<file path="src/rtl/output_ts_restore_pkg.sv">
// Shared constants, FSM encoding and the byte-wide CRC-8 step for the TS restorer.
package output_ts_restore_pkg;

   localparam int         TS_PKT_LEN = 188;
   localparam logic [7:0] TS_SYNC    = 8'h47;
   localparam logic [7:0] CRC8_POLY  = 8'hD5;
   localparam logic [7:0] LAST_IDX   = 8'(TS_PKT_LEN - 1);

   typedef enum logic [1:0] {
      ST_SEEK     = 2'd0,
      ST_SYNC_OUT = 2'd1,
      ST_DATA_OUT = 2'd2
   } state_e;

   // MSB-first CRC-8 over one byte
   function automatic logic [7:0] crc8_byte(input logic [7:0] crc, input logic [7:0] d);
      logic [7:0] c;
      c = crc;
      for (int i = 7; i >= 0; i--) begin
         if (c[7] ^ d[i]) c = {c[6:0], 1'b0} ^ CRC8_POLY;
         else             c = {c[6:0], 1'b0};
      end
      return c;
   endfunction

endpackage

</file>
<file path="src/rtl/ts_crc8_calc.sv">
// Running CRC-8 register; init restarts the sum from zero with the current byte.
module ts_crc8_calc
   import output_ts_restore_pkg::*;
(
   input  logic       clk,
   input  logic       rst,
   input  logic       ena,
   input  logic       init,
   input  logic [7:0] d,
   output logic [7:0] crc
);

   logic [7:0] crc_q, crc_d;

   always_comb begin
      crc_d = crc_q;
      if (ena) crc_d = crc8_byte(init ? 8'h00 : crc_q, d);
   end

   always_ff @(posedge clk) begin
      if (!rst) crc_q <= 8'h00;
      else      crc_q <= crc_d;
   end

   assign crc = crc_q;

endmodule

</file>
<file path="src/rtl/output_ts_restore.sv">
// Rebuilds a 188-byte TS stream from an indexed byte FIFO, re-inserting the sync
// byte and (in NM) checking the CRC-8 carried at index 0 against the prior packet.
module output_ts_restore
   import output_ts_restore_pkg::*;
#(
   parameter logic [7:0] SYNC_BYTE = TS_SYNC,
   parameter int         ERR_CNT_W = 16
) (
   input  logic                 DCLK,
   input  logic                 RST,
   input  logic                 nm_or_hem,
   input  logic                 EMPTY,
   input  logic [7:0]           DATA_IN,
   input  logic [7:0]           BYTE_INDEX_IN,
   output logic                 RD_REQ,
   output logic [7:0]           DATA_OUT,
   output logic                 DVALID_OUT,
   output logic                 PSYNC_OUT,
   output logic                 LOCKED,
   output logic                 CRC_ERR,
   output logic [ERR_CNT_W-1:0] CRC_ERR_CNT
);

   state_e                 state_q, state_d;
   logic                   run_q, run_d, rd_pend_q, rd_pend_d, mode_q, mode_d;
   logic [7:0]             exp_q, exp_d, hold_q, hold_d, dout_q, dout_d;
   logic                   hold_v_q, hold_v_d, dval_q, dval_d, psync_q, psync_d;
   logic                   locked_q, locked_d, crc_err_q, crc_err_d, first_q, first_d;
   logic [ERR_CNT_W-1:0]   cnt_q, cnt_d;
   logic                   crc_ena, crc_init;
   logic [7:0]             crc_val, idx_next;

   ts_crc8_calc u_crc (
      .clk (DCLK),
      .rst (RST),
      .ena (crc_ena),
      .init(crc_init),
      .d   (DATA_IN),
      .crc (crc_val)
   );

   // run_q keeps RD_REQ low on the first cycle after reset
   assign RD_REQ = run_q && !EMPTY &&
                   (state_q == ST_SEEK || (state_q == ST_DATA_OUT && !hold_v_q));

   assign idx_next = (BYTE_INDEX_IN == LAST_IDX) ? (nm_or_hem ? 8'd1 : 8'd0)
                                                 : BYTE_INDEX_IN + 8'd1;

   always_comb begin
      state_d   = state_q;
      run_d     = 1'b1;
      rd_pend_d = RD_REQ;
      mode_d    = nm_or_hem;
      exp_d     = exp_q;
      hold_d    = hold_q;
      hold_v_d  = hold_v_q;
      dout_d    = dout_q;
      dval_d    = 1'b0;
      psync_d   = 1'b0;
      locked_d  = locked_q;
      crc_err_d = 1'b0;
      first_d   = first_q;
      cnt_d     = cnt_q;
      crc_ena   = 1'b0;
      crc_init  = 1'b0;

      if (state_q != ST_SEEK && nm_or_hem != mode_q) begin
         state_d  = ST_SEEK;
         locked_d = 1'b0;
         hold_v_d = 1'b0;
         first_d  = 1'b1;
      end else begin
         case (state_q)
            ST_SEEK: begin
               if (rd_pend_q && !nm_or_hem && BYTE_INDEX_IN == 8'd0) begin
                  {dout_d, dval_d, psync_d} = {SYNC_BYTE, 2'b11};
                  locked_d = 1'b1;
                  exp_d    = 8'd1;
                  first_d  = 1'b1;
                  state_d  = ST_DATA_OUT;
               end else if (rd_pend_q && nm_or_hem && BYTE_INDEX_IN == 8'd1) begin
                  {dout_d, dval_d, psync_d} = {SYNC_BYTE, 2'b11};
                  hold_d   = DATA_IN;
                  hold_v_d = 1'b1;
                  locked_d = 1'b1;
                  exp_d    = 8'd2;
                  crc_ena  = 1'b1;
                  crc_init = 1'b1;
                  state_d  = ST_SYNC_OUT;
               end
            end
            // Sync is on the output now; release the held byte and park any
            // byte that was already in flight when the sync was inserted.
            ST_SYNC_OUT: begin
               {dout_d, dval_d} = {hold_q, 1'b1};
               hold_v_d = 1'b0;
               state_d  = ST_DATA_OUT;
               if (rd_pend_q) begin
                  if (BYTE_INDEX_IN == exp_q) begin
                     hold_d   = DATA_IN;
                     hold_v_d = 1'b1;
                     exp_d    = idx_next;
                     crc_ena  = 1'b1;
                  end else begin
                     state_d  = ST_SEEK;
                     locked_d = 1'b0;
                     first_d  = 1'b1;
                  end
               end
            end
            ST_DATA_OUT: begin
               if (hold_v_q) begin
                  {dout_d, dval_d} = {hold_q, 1'b1};
                  hold_v_d = 1'b0;
               end else if (rd_pend_q) begin
                  if (BYTE_INDEX_IN != exp_q) begin
                     state_d  = ST_SEEK;
                     locked_d = 1'b0;
                     first_d  = 1'b1;
                  end else if (BYTE_INDEX_IN == 8'd0) begin
                     {dout_d, dval_d, psync_d} = {SYNC_BYTE, 2'b11};
                     crc_err_d = !first_q && (DATA_IN != crc_val);
                     exp_d     = 8'd1;
                  end else if (nm_or_hem && BYTE_INDEX_IN == 8'd1) begin
                     {dout_d, dval_d, psync_d} = {SYNC_BYTE, 2'b11};
                     hold_d   = DATA_IN;
                     hold_v_d = 1'b1;
                     exp_d    = 8'd2;
                     crc_ena  = 1'b1;
                     crc_init = 1'b1;
                     state_d  = ST_SYNC_OUT;
                  end else begin
                     {dout_d, dval_d} = {DATA_IN, 1'b1};
                     exp_d    = idx_next;
                     crc_ena  = 1'b1;
                     crc_init = (BYTE_INDEX_IN == 8'd1);
                     if (BYTE_INDEX_IN == LAST_IDX) first_d = 1'b0;
                  end
               end
            end
            default: state_d = ST_SEEK;
         endcase
      end

      if (crc_err_d && cnt_q != '1) cnt_d = cnt_q + 1'b1;
   end

   always_ff @(posedge DCLK) begin
      if (!RST) begin
         state_q   <= ST_SEEK;
         run_q     <= 1'b0;
         rd_pend_q <= 1'b0;
         mode_q    <= 1'b0;
         exp_q     <= 8'd0;
         hold_q    <= 8'd0;
         hold_v_q  <= 1'b0;
         dout_q    <= 8'd0;
         dval_q    <= 1'b0;
         psync_q   <= 1'b0;
         locked_q  <= 1'b0;
         crc_err_q <= 1'b0;
         first_q   <= 1'b1;
         cnt_q     <= '0;
      end else begin
         state_q   <= state_d;
         run_q     <= run_d;
         rd_pend_q <= rd_pend_d;
         mode_q    <= mode_d;
         exp_q     <= exp_d;
         hold_q    <= hold_d;
         hold_v_q  <= hold_v_d;
         dout_q    <= dout_d;
         dval_q    <= dval_d;
         psync_q   <= psync_d;
         locked_q  <= locked_d;
         crc_err_q <= crc_err_d;
         first_q   <= first_d;
         cnt_q     <= cnt_d;
      end
   end

   assign DATA_OUT    = dout_q;
   assign DVALID_OUT  = dval_q;
   assign PSYNC_OUT   = psync_q;
   assign LOCKED      = locked_q;
   assign CRC_ERR     = crc_err_q;
   assign CRC_ERR_CNT = cnt_q;

endmodule

</file>
<file path="config.mk">
export PLATFORM = ihp-sg13g2
export DESIGN_NAME = output_ts_restore
export DESIGN_NICKNAME = d
export VERILOG_FILES = /design/src/rtl/output_ts_restore_pkg.sv /design/src/rtl/ts_crc8_calc.sv /design/src/rtl/output_ts_restore.sv
export SDC_FILE = /design/constraint.sdc
export NUM_CORES = 1
export LEC_CHECK = 0
export BUFFER_PORTS_ARGS = -buffer_cell sg13g2_buf_2
export CAP_MARGIN = 20
export CORE_MARGIN = 18
export CORE_UTILIZATION = 50
export CTS_CLUSTER_SIZE = 8
export DETAILED_ROUTE_END_ITERATION = 8
export MAX_ROUTING_LAYER = Metal4
export PLACE_DENSITY_LB_ADDON = 0.3
export SLEW_MARGIN = 20
export SYNTH_ARGS = -nofsm -noshare
export SYNTH_HDL_FRONTEND = slang
export SYNTH_HIERARCHICAL = 1
export SYNTH_SLANG_ARGS = --single-unit
</file>
<file path="constraint.sdc">
create_clock -name DCLK -period 3 [get_ports DCLK]
set_input_delay 0.45 -clock DCLK [delete_from_list [all_inputs] [get_ports DCLK]]
set_output_delay 0.45 -clock DCLK [all_outputs]
set_load 0.1 [all_outputs]
</file>
==> results of run 1 <==
metal layers:
layer	vias up	track usage, %	wire length (um)
Metal5	-	-	0
Metal4	0	0.107	727
Metal3	153	11.8	6170
Metal2	1750	22.5	7860
Metal1	2018	-	-
stage by stage:
step	setup WS (ns)	util (%)	hold WS (ns)	power, uW	cell area, sq um
2_1_floorplan	0.642	-	0.263	1170	8040
3_3_place_gp	0.387	56.0	0.281	1200	8320
3_5_place_dp	0.233	56.0	0.284	1200	8320
4_1_cts	0.562	58.8	0.286	1840	8740
5_1_grt	0.297	58.8	0.276	1900	8740
6_report	0.506	58.8	0.292	1830	8740
layout make-up:
class | count | share of cell area (%)
Sequential cell | 59 | 33.1
Clock buffer | 17 | 4.48
Clock inverter | 5 | 0.311
Timing Repair Buffer | 80 | 7.64
Tie cell | 59 | 4.90
Inverter | 18 | 1.12
Multi-Input combinational cell | 397 | 48.5
layout by cell type, fill, tap and decap left out:
master,n
or2_1,12
a21oi_1,29
buf_4,1
or3_2,3
dfrbpq_1,59
nor2b_1,6
tiehi,59
nor4_2,3
nand2_1,35
buf_2,48
and4_1,4
xnor2_1,45
xor2_1,17
and3_1,4
nor3_2,8
inv_1,23
and2_1,18
nand3_1,49
nor3_1,11
nor2_2,3
buf_1,32
buf_8,16
nand3b_1,6
nor2_1,36
a221oi_1,7
or3_1,8
mux2_1,11
a21o_1,5
o21ai_1,29
nor4_1,3
a22oi_1,9
nand2b_1,10
nand4_1,26
worst min path at each step:
stage | start | endpoint | slack (ns) | cells past startpoint
CTS | nm_or_hem | mode_q$_SDFF_PN0_ | 0.29 | 2
finish | first_q$_SDFFE_PP1P_ | CRC_ERR$_SDFF_PN0_ | 0.29 | 1
global placement | first_q$_SDFFE_PP1P_ | CRC_ERR$_SDFF_PN0_ | 0.28 | 1
global route | nm_or_hem | mode_q$_SDFF_PN0_ | 0.28 | 2
detailed placement | first_q$_SDFFE_PP1P_ | CRC_ERR$_SDFF_PN0_ | 0.28 | 1
floorplan | first_q$_SDFFE_PP1P_ | CRC_ERR$_SDFF_PN0_ | 0.26 | 1
worst max-delay path: stages:
cell and delay [ns]:
buf_2 0.10, xnor2_1 0.10, nand4_1 0.29, nor3_1 0.22, a21o_1 0.15, a22oi_1 0.07, nor3_1 0.31, nor2_2 0.11
xnor2_1 0.18, xor2_1 0.27, xnor2_1 0.21, xnor2_1 0.12, o21ai_1 0.11
registers in the layout, summed over array words and instances (netlist names):
register	flops
CRC_ERR_CNT	16
DATA_OUT	8
exp_q	8
hold_q	8
u_crc/crc	8
state_q	2
CRC_ERR	1
DVALID_OUT	1
LOCKED	1
PSYNC_OUT	1
first_q	1
hold_v_q	1
mode_q	1
rd_pend_q	1
run_q	1
report_power, final:
part	switching [uW]	total, uW	internal (uW)
clock network	230	637	406
registers	1.35	1070	1060
logic	78.7	128	49.3
total	310	1830	1520
cell families (layout without fill, tap and decap cells):
family	after synthesis	after routing	synth area share [%]
AO/OA/AOI/OAI	79	79	10.3
multiplexers	11	11	2.62
XOR/XNOR	62	62	11.8
buffers and inverters	60	120	6.33
other	2	59	0.190
flip-flops	59	59	37.9
AND/OR/NAND/NOR	245	245	30.8
==> metrics.md, run 1 <==
| Metric | Value |
|---|---|
| Status | `finished with violations` |
| Violated checks | `max-fanout violations` |
| Die area | `about 25000 sq um` |
| Iter 0 DRT Violations | `around 180` |
| Reg-to-Reg Start | `exp_q[1]$_SDFFE_PN0P_` |
| Area Growth Syn to Fin | `14.6%` |
| GRT Overall Usage | `a little under an eighth` |
| Area contributors post-synth | `dfrbpq_1 (38%), xnor2_1 (8.6%), nand3_1 (5.8%)` |
| Worst clock skew | `around 0.0042 ns` |
| Worst min-delay path class | `reg -> reg` |
| Drt drc | `0` |
| Placed cell count | `about 610` |
| Area leader, netlist | `dfrbpq_1` |
| Final Hold Viols | `0` |
| RSZ-0062 raised after global routing | `no` |
| Worst endpoint data arrival time | `~2.7 ns` |
| Sequential fraction of the synthesis area | `a little under two fifths` |
| # diodes | `0` |
| Nets@finish | `around 650` |
| Yosys top cell area share | `37.9%` |
| Drt wl/cell | `between 20 and 25 um` |
| Pins over their fanout limit | `1` |
| Final min period | `around 2.5 ns` |
| # fillers | `842` |
| Die Y | `160 um` |
| Maxcap violations | `0` |
| Maximum clock frequency | `between 400 and 500 MHz` |
| Grt ovf | `0` |
| Clk buf depth | `2` |
| Leak pwr | `roughly 0.42 uW` |
| Slew Viols, Final | `0` |
| Post-DRT Antenna Nets | `0` |
| Crit start category | `primary input` |
| R2R cell count | `12` |
| Critical Path End Type | `flop` |
| Post-CTS setup buffers | `0` |
| Post-CTS Resized | `0` |
| # H-tree levels | `4` |
| Slew Limit Headroom | `~80%` |
| Setup Crit Path Kind | `in -> reg` |
| Core Region | `14900 sq um` |
| Post-Syn Instances | `about 520` |
| WP data required | `around 3.2 ns` |
| Cell Area, Synth | `roughly 7600 sq um` |
| Register-to-Register Setup Slack | `0.53 ns` |
| Synth Flop Type | `dfrbpq_1` |
| R2r endpoint | `u_crc/crc[6]$_SDFFE_PN0P_` |
| Yosys cell types | `33` |
| Register cell area after layout | `just under 3000 sq um` |
| Clock Latency Late Sink | `0.33 ns` |
| Initial Util | `about half` |
| First-pass GRT wire length | `~25 mm` |
| Ys Warns | `4` |
| IO Port Bufs | `48` |
| PwrDens | `209 nW/um^2` |
| Crit share post-route | `a little over 80%` |
| Vias | `around 3900` |
| Most common cell in the synthesized netlist | `dfrbpq_1` |
| Row count | `32` |
| Clk sinks | `around 60` |
| Share of cells above drive strength 1 | `between 10% and 20%` |
| Vias in the first global route | `between 3000 and 4000` |
| Inserted Clock Buffers | `17` |
| Worst setup path end | `u_crc/crc[6]$_SDFFE_PN0P_` |
| VDD IR max | `a little over 6000 uV` |
| Root buffer cell | `buf_4` |
| Worst-path clk slew | `approximately 0.03 ns` |
| Setup_tns | `0 ns` |
| Ports | `49` |
| WL final | `between 10 and 15 mm` |
| Yosys reg bits | `59` |
| Critical Path Fanout Max | `8` |
| N_taps | `0` |
| Drt via density | `a little over 6` |
| Hold buffers post-CTS | `0` |
| CTS tree | `built` |
| CP Launch Point | `BYTE_INDEX_IN[2]` |
| Final setup fails | `0` |
| RD Place Congestion | `roughly 0.64` |
| 1st-pass router iterations | `4` |
| Initial antenna violation count | `0` |
| Largest net degree at the start of global routing | `17` |
| Most instantiated cells after synthesis | `dfrbpq_1 (59), nand3_1 (49), xnor2_1 (45)` |
| Finished Layout Cells | `roughly 640` |
| Least-Margin Pin Slew | `about 0.52 ns` |
| Area of the multi-input gates | `4240 sq um` |
| Syn_area_per_cell | `around 15 sq um` |
| Die X | `~160 um` |
| DP HPWL | `~12 mm` |
(Power assumes the default switching activity.)
==> run 2, diff against run 1 <==
--- a/config.mk
+++ b/config.mk
@@ -5,6 +5,7 @@
 export SDC_FILE = /design/constraint.sdc
 export NUM_CORES = 1
 export LEC_CHECK = 0
+export ABC_AREA = 1
 export BUFFER_PORTS_ARGS = -buffer_cell sg13g2_buf_2
 export CAP_MARGIN = 20
 export CORE_MARGIN = 18
==> constraint.sdc (replaced) <==
create_clock -name DCLK -period 2.2 [get_ports DCLK]
set_input_delay 0.33 -clock DCLK [delete_from_list [all_inputs] [get_ports DCLK]]
set_output_delay 0.33 -clock DCLK [all_outputs]
set_load 0.1 [all_outputs]
==> metrics.md, run 2 <==
| Metric | Value |
|---|---|
| Least-Margin Pin Slew | `0.296 ns (was 0.524 ns)` |
| CTS tree | `built (unchanged)` |
| Setup Crit Path Kind | `reg -> reg (was in -> reg)` |
| Share of cells above drive strength 1 | `16.4% (was 12.9%)` |
| DP HPWL | `10.4 mm (was 11.5 mm)` |
| Drt via density | `5.47 (was 6.17)` |
| Clk sinks | `59 (unchanged)` |
| VDD IR max | `6310 uV (was 6130 uV)` |
| Yosys top cell area share | `42.6% (was 37.9%)` |
| First-pass GRT wire length | `22.6 mm (was 24.8 mm)` |
| Initial Util | `51.5% (was 51.3%)` |
| Grt ovf | `0 (unchanged)` |
| Reg-to-Reg Start | `exp_q[1]$_SDFFE_PN0P_ (unchanged)` |
| Most instantiated cells after synthesis | `nand2_1 (68), inv_1 (65), dfrbpq_1 (59) (was dfrbpq_1 (59), nand3_1 (49), xnor2_1 (45))` |
| Pins over their fanout limit | `1 (unchanged)` |
| Maxcap violations | `0 (unchanged)` |
| PwrDens | `297 nW/um^2 (was 209 nW/um^2)` |
| Dpl ws | `-0.577 ns (was 0.233 ns)` |
| Initial antenna violation count | `0 (unchanged)` |
| GRT Metal2 Usage | `22.3% (was 22.5%)` |
| Area Growth Syn to Fin | `28.4% (was 14.6%)` |
| Clk buf depth | `2 (unchanged)` |
| Core Region | `13200 sq um (was 14900 sq um)` |
| Iter 0 DRT Violations | `261 (was 182)` |
| GRT Max-Usage Layer | `Metal2 (unchanged)` |
| Fin area | `8720 sq um (was 8740 sq um)` |
| Violated checks | `max-fanout violations, negative setup slack (was max-fanout violations)` |
| Switch Pwr | `468 uW (was 310 uW)` |
| Status | `finished with violations (unchanged)` |
| CP Launch Point | `exp_q[1]$_SDFFE_PN0P_ (was BYTE_INDEX_IN[2])` |
| Slew Limit Headroom | `88.2% (was 79.1%)` |
| Final Hold Viols | `0 (unchanged)` |
| # H-tree levels | `4 (unchanged)` |
| Commonest non-fill, non-tap cell in the layout | `buf_1` |
| R2R cell count | `26 (was 12)` |
| Final min period | `around 2.6 ns` |
| WL final | `13.6 mm (was 14.8 mm)` |
| Metal3 GRT Util | `11.6% (was 11.8%)` |
| Worst clock skew | `0.00358 ns (was 0.00421 ns)` |
| Synth Flop Type | `dfrbpq_1 (unchanged)` |
| Switching Share | `18.1% (was 17.0%)` |
| Drt drc | `0 (unchanged)` |
| Maximum clock frequency | `~380 MHz` |
| Die area | `23300 sq um (was 25400 sq um)` |
| Cell Area, Synth | `6790 sq um (was 7630 sq um)` |
| Hold buffers post-CTS | `0 (unchanged)` |
| Worst endpoint data arrival time | `2.82 ns (was 2.69 ns)` |
| Worst setup path end | `u_crc/crc[0]$_SDFFE_PN0P_ (was u_crc/crc[6]$_SDFFE_PN0P_)` |
| # diodes | `0 (unchanged)` |
| Slew Viols, Final | `0 (unchanged)` |
| Largest net degree at the start of global routing | `17 (unchanged)` |
| N_taps | `0 (unchanged)` |
| Nets@finish | `723 (was 652)` |
| RSZ-0062 raised after global routing | `yes (was no)` |
| Worst-path clk slew | `0.03 ns (about the same)` |
| Inserted Clock Buffers | `17 (unchanged)` |
| GRT Overall Usage | `11.3% (was 11.5%)` |
| Most common cell in the synthesized netlist | `nand2_1 (was dfrbpq_1)` |
| Instance area at placement | `8150 sq um (was 8320 sq um)` |
| Leak pwr | `0.320 uW (was 0.415 uW)` |
| Largest register FFs | `16 (unchanged)` |
| IO Port Bufs | `48 (unchanged)` |
| Yosys cell types | `31 (was 33)` |
| Vias in the first global route | `3805 (was 3911)` |
| Vias | `3861 (was 3921)` |
| Post-Syn Instances | `496 (was 518)` |
| WP data required | `2.41 ns (was 3.20 ns)` |
| Setup ws final | `-0.405 ns (was 0.506 ns)` |
| Register-to-Register Setup Slack | `-0.41 ns (was 0.53 ns)` |
| Sequential fraction of the synthesis area | `42.6% (was 37.9%)` |
| Die X | `152 um (was 160 um)` |
| Cell-internal power | `2120 uW (was 1520 uW)` |
| Ports | `49 (unchanged)` |
| Syn_area_per_cell | `13.7 sq um (was 14.7 sq um)` |
| Drt wl/cell | `19.3 um (was 23.2 um)` |
| 1st-pass router iterations | `5 (was 4)` |
| Post-DRT Antenna Nets | `0 (unchanged)` |
| Hold path depth | `3 (was 1)` |
| Clk pwr share | `33.5% (was 34.8%)` |
| Most frequent cells in the layout | `buf_1 (89), inv_1 (68), nand2_1 (62) (was dfrbpq_1 (59), tiehi (59), nand3_1 (49))` |
| Area contributors post-synth | `dfrbpq_1 (43%), a21oi_1 (7.4%), nand2_1 (7.3%) (was dfrbpq_1 (38%), xnor2_1 (8.6%), nand3_1 (5.8%))` |
| Area leader, netlist | `dfrbpq_1 (unchanged)` |
| Die Y | `152 um (was 160 um)` |
| Clock Latency Late Sink | `0.33 ns (about the same)` |
| Metal4 usage | `0.0392% (was 0.107%)` |
| Comb pwr share | `9.8% (was 7.0%)` |
| Critical Path Fanout Max | `7 (was 8)` |
| Crit start category | `flop (was primary input)` |
| Critical Path End Type | `flop (unchanged)` |
| Yosys reg bits | `59 (unchanged)` |
| Crit share post-route | `118%` |
| Ys Warns | `4 (unchanged)` |
| Worst min-delay path class | `in -> reg (was reg -> reg)` |
| Sequential power share | `56.6% (was 58.2%)` |
| Final setup fails | `8 (was 0)` |
| RD Place Congestion | `0.591 (was 0.644)` |
| Root buffer cell | `buf_4 (unchanged)` |
| R2r endpoint | `u_crc/crc[0]$_SDFFE_PN0P_ (was u_crc/crc[6]$_SDFFE_PN0P_)` |
| Row count | `30 (was 32)` |
[run 2: cell count changes in the layout (fill, tap and decap cells not counted), sizes merged, moves of 12 or more]
cell   change
buf       +63
or2       -12
nand2     +44
inv       +53
and2      -17
a21oi     +26
nand3     -14
xnor2     -21
nand4     -21
[run 2: worst min path at each step]
stage,from,end
final,nm_or_hem,mode_q$_SDFF_PN0_
after global routing,nm_or_hem,mode_q$_SDFF_PN0_
after CTS,nm_or_hem,mode_q$_SDFF_PN0_
after detailed placement,run_q$_DFF_P_,rd_pend_q$_SDFF_PN0_
after global placement,run_q$_DFF_P_,rd_pend_q$_SDFF_PN0_
after floorplan,run_q$_DFF_P_,rd_pend_q$_SDFF_PN0_
[run 2: cell families (layout without fill, tap and decap cells)]
logic type / Yosys count / count (layout) / share of synthesized area [%]
flops: 59 / 59 / 42.6
other cells: 2 / 59 / 0.214
simple gates: 204 / 204 / 25.5
xor+xnor: 42 / 42 / 8.98
compound gates: 106 / 106 / 14.7
buf+inv: 83 / 236 / 8.05
[run 2: layout make-up]
type	count	area (sq um)
repair buffers	143	1150
clock buffers	17	392
fillers	690	4460
multi-input cells	352	3410
inverters	71	412
flip-flops and latches	59	2900
clock inverters	5	27.2
tie cells	59	428
[run 2: power groups by stage]
stage / Clock (uW) / Combinational [uW] / Sequential, uW
2_1_floorplan: 0 / 133 / 1490
3_3_place_gp: 0 / 219 / 1480
3_5_place_dp: 0 / 227 / 1480
4_1_cts: 888 / 243 / 1460
5_1_grt: 940 / 280 / 1460
6_report: 868 / 254 / 1470
[run 2: critical path: stages, from the launching register on]
cell and delay (ns):
dfrbpq_2 0.19, xor2_1 0.11, nor4_2 0.17, nand2_2 0.10, nor2_2 0.08, inv_2 0.04
nor2_2 0.06, and2_1 0.11, inv_2 0.03, o21ai_1 0.23, inv_8 0.07, buf_1 0.08
nand2_1 0.04, xnor2_1 0.11, xnor2_1 0.13, xnor2_1 0.16, nand3_1 0.15, buf_1 0.11
nand2_2 0.04, nand2_2 0.07, nand2_2 0.05, nand2_2 0.08, nand2_2 0.06, nand2_2 0.05
nand3b_1 0.05, nor2b_2 0.11, nor2b_2 0.03
[run 2: repair_timing]
action / in CTS / in global routing
hold endpoints to repair: 0 / 0
setup buffers: 15 / 4
pin swaps: 16 / 15
setup endpoints to repair: 8 / 8
gates resized for setup: 9 / 13
[run 2: routing by layer]
layer	share of wire (%)	wire length, um
Metal2	56	7570
Metal3	40	5390
Metal4	4.7	640
Metal5	0	0
[run 2: per-stage QoR]
step / util [%] / hold slack (ns) / total power, uW / std cells / setup TNS, ns
2_1_floorplan: - / 0.262 / 1620 / 553 / -2.00
3_3_place_gp: 61.9 / 0.270 / 1700 / 675 / -2.70
3_5_place_dp: 61.9 / 0.272 / 1710 / 675 / -3.35
4_1_cts: 66.0 / 0.178 / 2600 / 708 / -1.72
5_1_grt: 66.2 / 0.182 / 2680 / 706 / -3.67
6_report: 66.2 / 0.190 / 2590 / 706 / -2.27
==> run 3, diff against run 2 <==
--- a/config.mk
+++ b/config.mk
@@ -19,3 +19,4 @@
 export SYNTH_HDL_FRONTEND = slang
 export SYNTH_HIERARCHICAL = 1
 export SYNTH_SLANG_ARGS = --single-unit
+export TNS_END_PERCENT = 50
==> metrics.md, run 3 (synthesis gave the netlist of run 2 again) <==
| Metric | Value |
|---|---|
| Status | `finished with violations (unchanged)` |
| Violated checks | `max-fanout violations, negative setup slack (unchanged)` |
| Largest register FFs | `16 (unchanged)` |
| Drt drc | `0 (unchanged)` |
| CP max stage delay | `0.24 ns (was 0.23 ns)` |
| CTS tree | `built (unchanged)` |
| DP HPWL | `10.4 mm (unchanged)` |
| Instance area at placement | `8150 sq um (unchanged)` |
| # diodes | `0 (unchanged)` |
| Worst min-delay path class | `in -> reg (unchanged)` |
| Row count | `30 (unchanged)` |
| Slew Viols, Final | `0 (unchanged)` |
| Clk sinks | `59 (unchanged)` |
| Register cell area after layout | `2900 sq um (unchanged)` |
| Leak pwr | `0.322 uW (was 0.320 uW)` |
| Least-Margin Pin Slew | `0.300 ns (was 0.296 ns)` |
| Cell repeated most along the worst path | `nand2_2 (unchanged)` |
| Ports | `49 (unchanged)` |
| Vias | `3828 (was 3861)` |
| Core Region | `13200 sq um (unchanged)` |
| Area Growth Syn to Fin | `28.3% (was 28.4%)` |
| Die X | `152 um (unchanged)` |
| Root buffer cell | `buf_4 (unchanged)` |
| Cell family with most CP delay | `simple AND/OR/NAND/NOR gates (unchanged)` |
| IO Port Bufs | `48 (unchanged)` |
| Clock Latency Late Sink | `0.33 ns (about the same)` |
| Critical Path End Type | `flop (unchanged)` |
| VDD IR max | `6280 uV (was 6310 uV)` |
| Clk buf depth | `2 (unchanged)` |
| RD Place Congestion | `0.591 (unchanged)` |
| Pins over their fanout limit | `1 (unchanged)` |
| Setup Crit Path Kind | `reg -> reg (unchanged)` |
| Drt via density | `5.42 (was 5.47)` |
| Final min period | `2.61 ns (about the same)` |
| Dpl ws | `-0.577 ns (unchanged)` |
| Vias in the first global route | `3798 (was 3805)` |
| GRT Overall Usage | `11.3% (about the same)` |
| Area of the multi-input gates | `3390 sq um (was 3410 sq um)` |
| Commonest non-fill, non-tap cell in the layout | `buf_1 (unchanged)` |
| # H-tree levels | `4 (unchanged)` |
| Buf/Inv on CP | `4 (was 5)` |
| Worst clock skew | `0.00438 ns (was 0.00358 ns)` |
| First-pass GRT wire length | `22.5 mm (was 22.6 mm)` |
| WL final | `13.5 mm (was 13.6 mm)` |
| Nets@finish | `723 (unchanged)` |
| Fin area | `8710 sq um (was 8720 sq um)` |
| Slowest-stage cell, CP | `o21ai_1 (unchanged)` |
| Maxcap violations | `0 (unchanged)` |
| Final setup fails | `8 (unchanged)` |
| Grt ovf | `0 (unchanged)` |
| Initial Util | `51.5% (unchanged)` |
| Maximum clock frequency | `383 MHz (was 384 MHz)` |
| Post-layout util | `66.1% (was 66.2%)` |
| PwrDens | `297 nW/um^2 (about the same)` |
| RSZ-0062 raised after global routing | `yes (unchanged)` |
| WP data required | `2.41 ns (about the same)` |
| Share of cells above drive strength 1 | `15.4% (was 16.4%)` |
| Final Hold Viols | `0 (unchanged)` |
| Drt wl/cell | `19.1 um (was 19.3 um)` |
| Hold buffers post-CTS | `0 (unchanged)` |
| Inserted Clock Buffers | `17 (unchanged)` |
| Metal2 wire length | `7.57 mm (unchanged)` |
| Metal4 wire length | `557 um (was 640 um)` |
| Slew Limit Headroom | `88.0% (was 88.2%)` |
| 1st-pass router iterations | `4 (was 5)` |
| # fillers | `683 (was 690)` |
| Post-DRT Antenna Nets | `0 (unchanged)` |
| Worst-path clk slew | `0.03 ns (about the same)` |
| Die area | `23300 sq um (unchanged)` |
| WL Metal3 | `5.33 mm (was 5.39 mm)` |
| Worst endpoint data arrival time | `2.82 ns (about the same)` |
| Iter 0 DRT Violations | `269 (was 261)` |
| Crit share post-route | `119% (was 118%)` |
| Setup ws final | `-0.411 ns (was -0.405 ns)` |
| Crit start category | `flop (unchanged)` |
| Most frequent cells in the layout | `buf_1 (93), inv_1 (68), nand2_1 (62) (was buf_1 (89), inv_1 (68), nand2_1 (62))` |
| Initial antenna violation count | `0 (unchanged)` |
| N_taps | `0 (unchanged)` |
| Largest net degree at the start of global routing | `17 (unchanged)` |
| Die Y | `152 um (unchanged)` |
| Critical Path Fanout Max | `7 (unchanged)` |
[run 3: cell types whose count changed in the layout (fill, tap and decap cells not counted)]
cell and delta:
buf_2 -5, buf_1 +4, a21oi_1 +3, a21oi_2 -3, buf_8 +1
[run 3: what timing repair did]
item	4_1_cts	5_1_grt
resized for setup	8	8
setup buffers	13	2
setup endpoints to repair	8	8
pin swaps	13	16
[run 3: worst register-to-register path, stage delays in order, from the launching register on]
cell,delay (ns)
dfrbpq_2,0.19
xor2_1,0.11
nor4_2,0.17
nand2_2,0.09
nor2_2,0.08
inv_2,0.04
nor2_2,0.06
and2_1,0.11
inv_2,0.03
o21ai_1,0.24
inv_8,0.08
buf_1,0.07
nand3_1,0.05
nand2_2,0.12
xnor2_1,0.11
nand2_1,0.10
nand3_1,0.07
nand2_1,0.09
nand2_2,0.06
nand3_1,0.16
nand3_1,0.13
nand2_2,0.08
nand2_2,0.04
nand3b_1,0.08
nor2b_2,0.10
nor2b_2,0.04
[run 3: power by group]
part           internal, uW  total, uW  switching, uW
logic                   100        247            146
clock network           553        871            317
registers              1460       1470           3.48
[run 3: final timing paths]
kind,startpoint,end,slack (ns),cells after the start
worst min register to register,run_q$_DFF_P_,rd_pend_q$_SDFF_PN0_,0.28,2
worst max-delay path,exp_q[1]$_SDFFE_PN0P_,u_crc/crc[0]$_SDFFE_PN0P_,-0.41,25
worst min-delay path,nm_or_hem,mode_q$_SDFF_PN0_,0.19,3
worst max register to register,exp_q[1]$_SDFFE_PN0P_,u_crc/crc[0]$_SDFFE_PN0P_,-0.41,25
[run 3: layout make-up]
type                       count  share of cell area (%)
clock buffer                  17                    4.50
clock inverter                 5                   0.313
inverter                      71                    4.73
multi-input combinational    352                    38.9
sequential                    59                    33.3
tie                           59                    4.92
timing repair buffer         143                    13.3
[run 3: stage by stage]
stage,TNS [ns],power [uW],hold slack [ns],instances
after floorplan,-2.00,1620,0.262,553
after global placement,-2.70,1700,0.270,675
after detailed placement,-3.35,1710,0.272,675
after CTS,-1.84,2600,0.178,710
after global routing,-3.63,2680,0.182,706
final,-2.22,2580,0.186,706
[run 3: per-layer routing]
| layer | up-vias | GRT usage [%] | part of all wire (%) |
|---|---|---|---|
| Metal5 | - | - | 0 |
| Metal1 | 2032 | - | - |
| Metal2 | 1675 | 22.2 | 56 |
| Metal4 | 0 | 0.0392 | 4.1 |
| Metal3 | 121 | 11.5 | 40 |
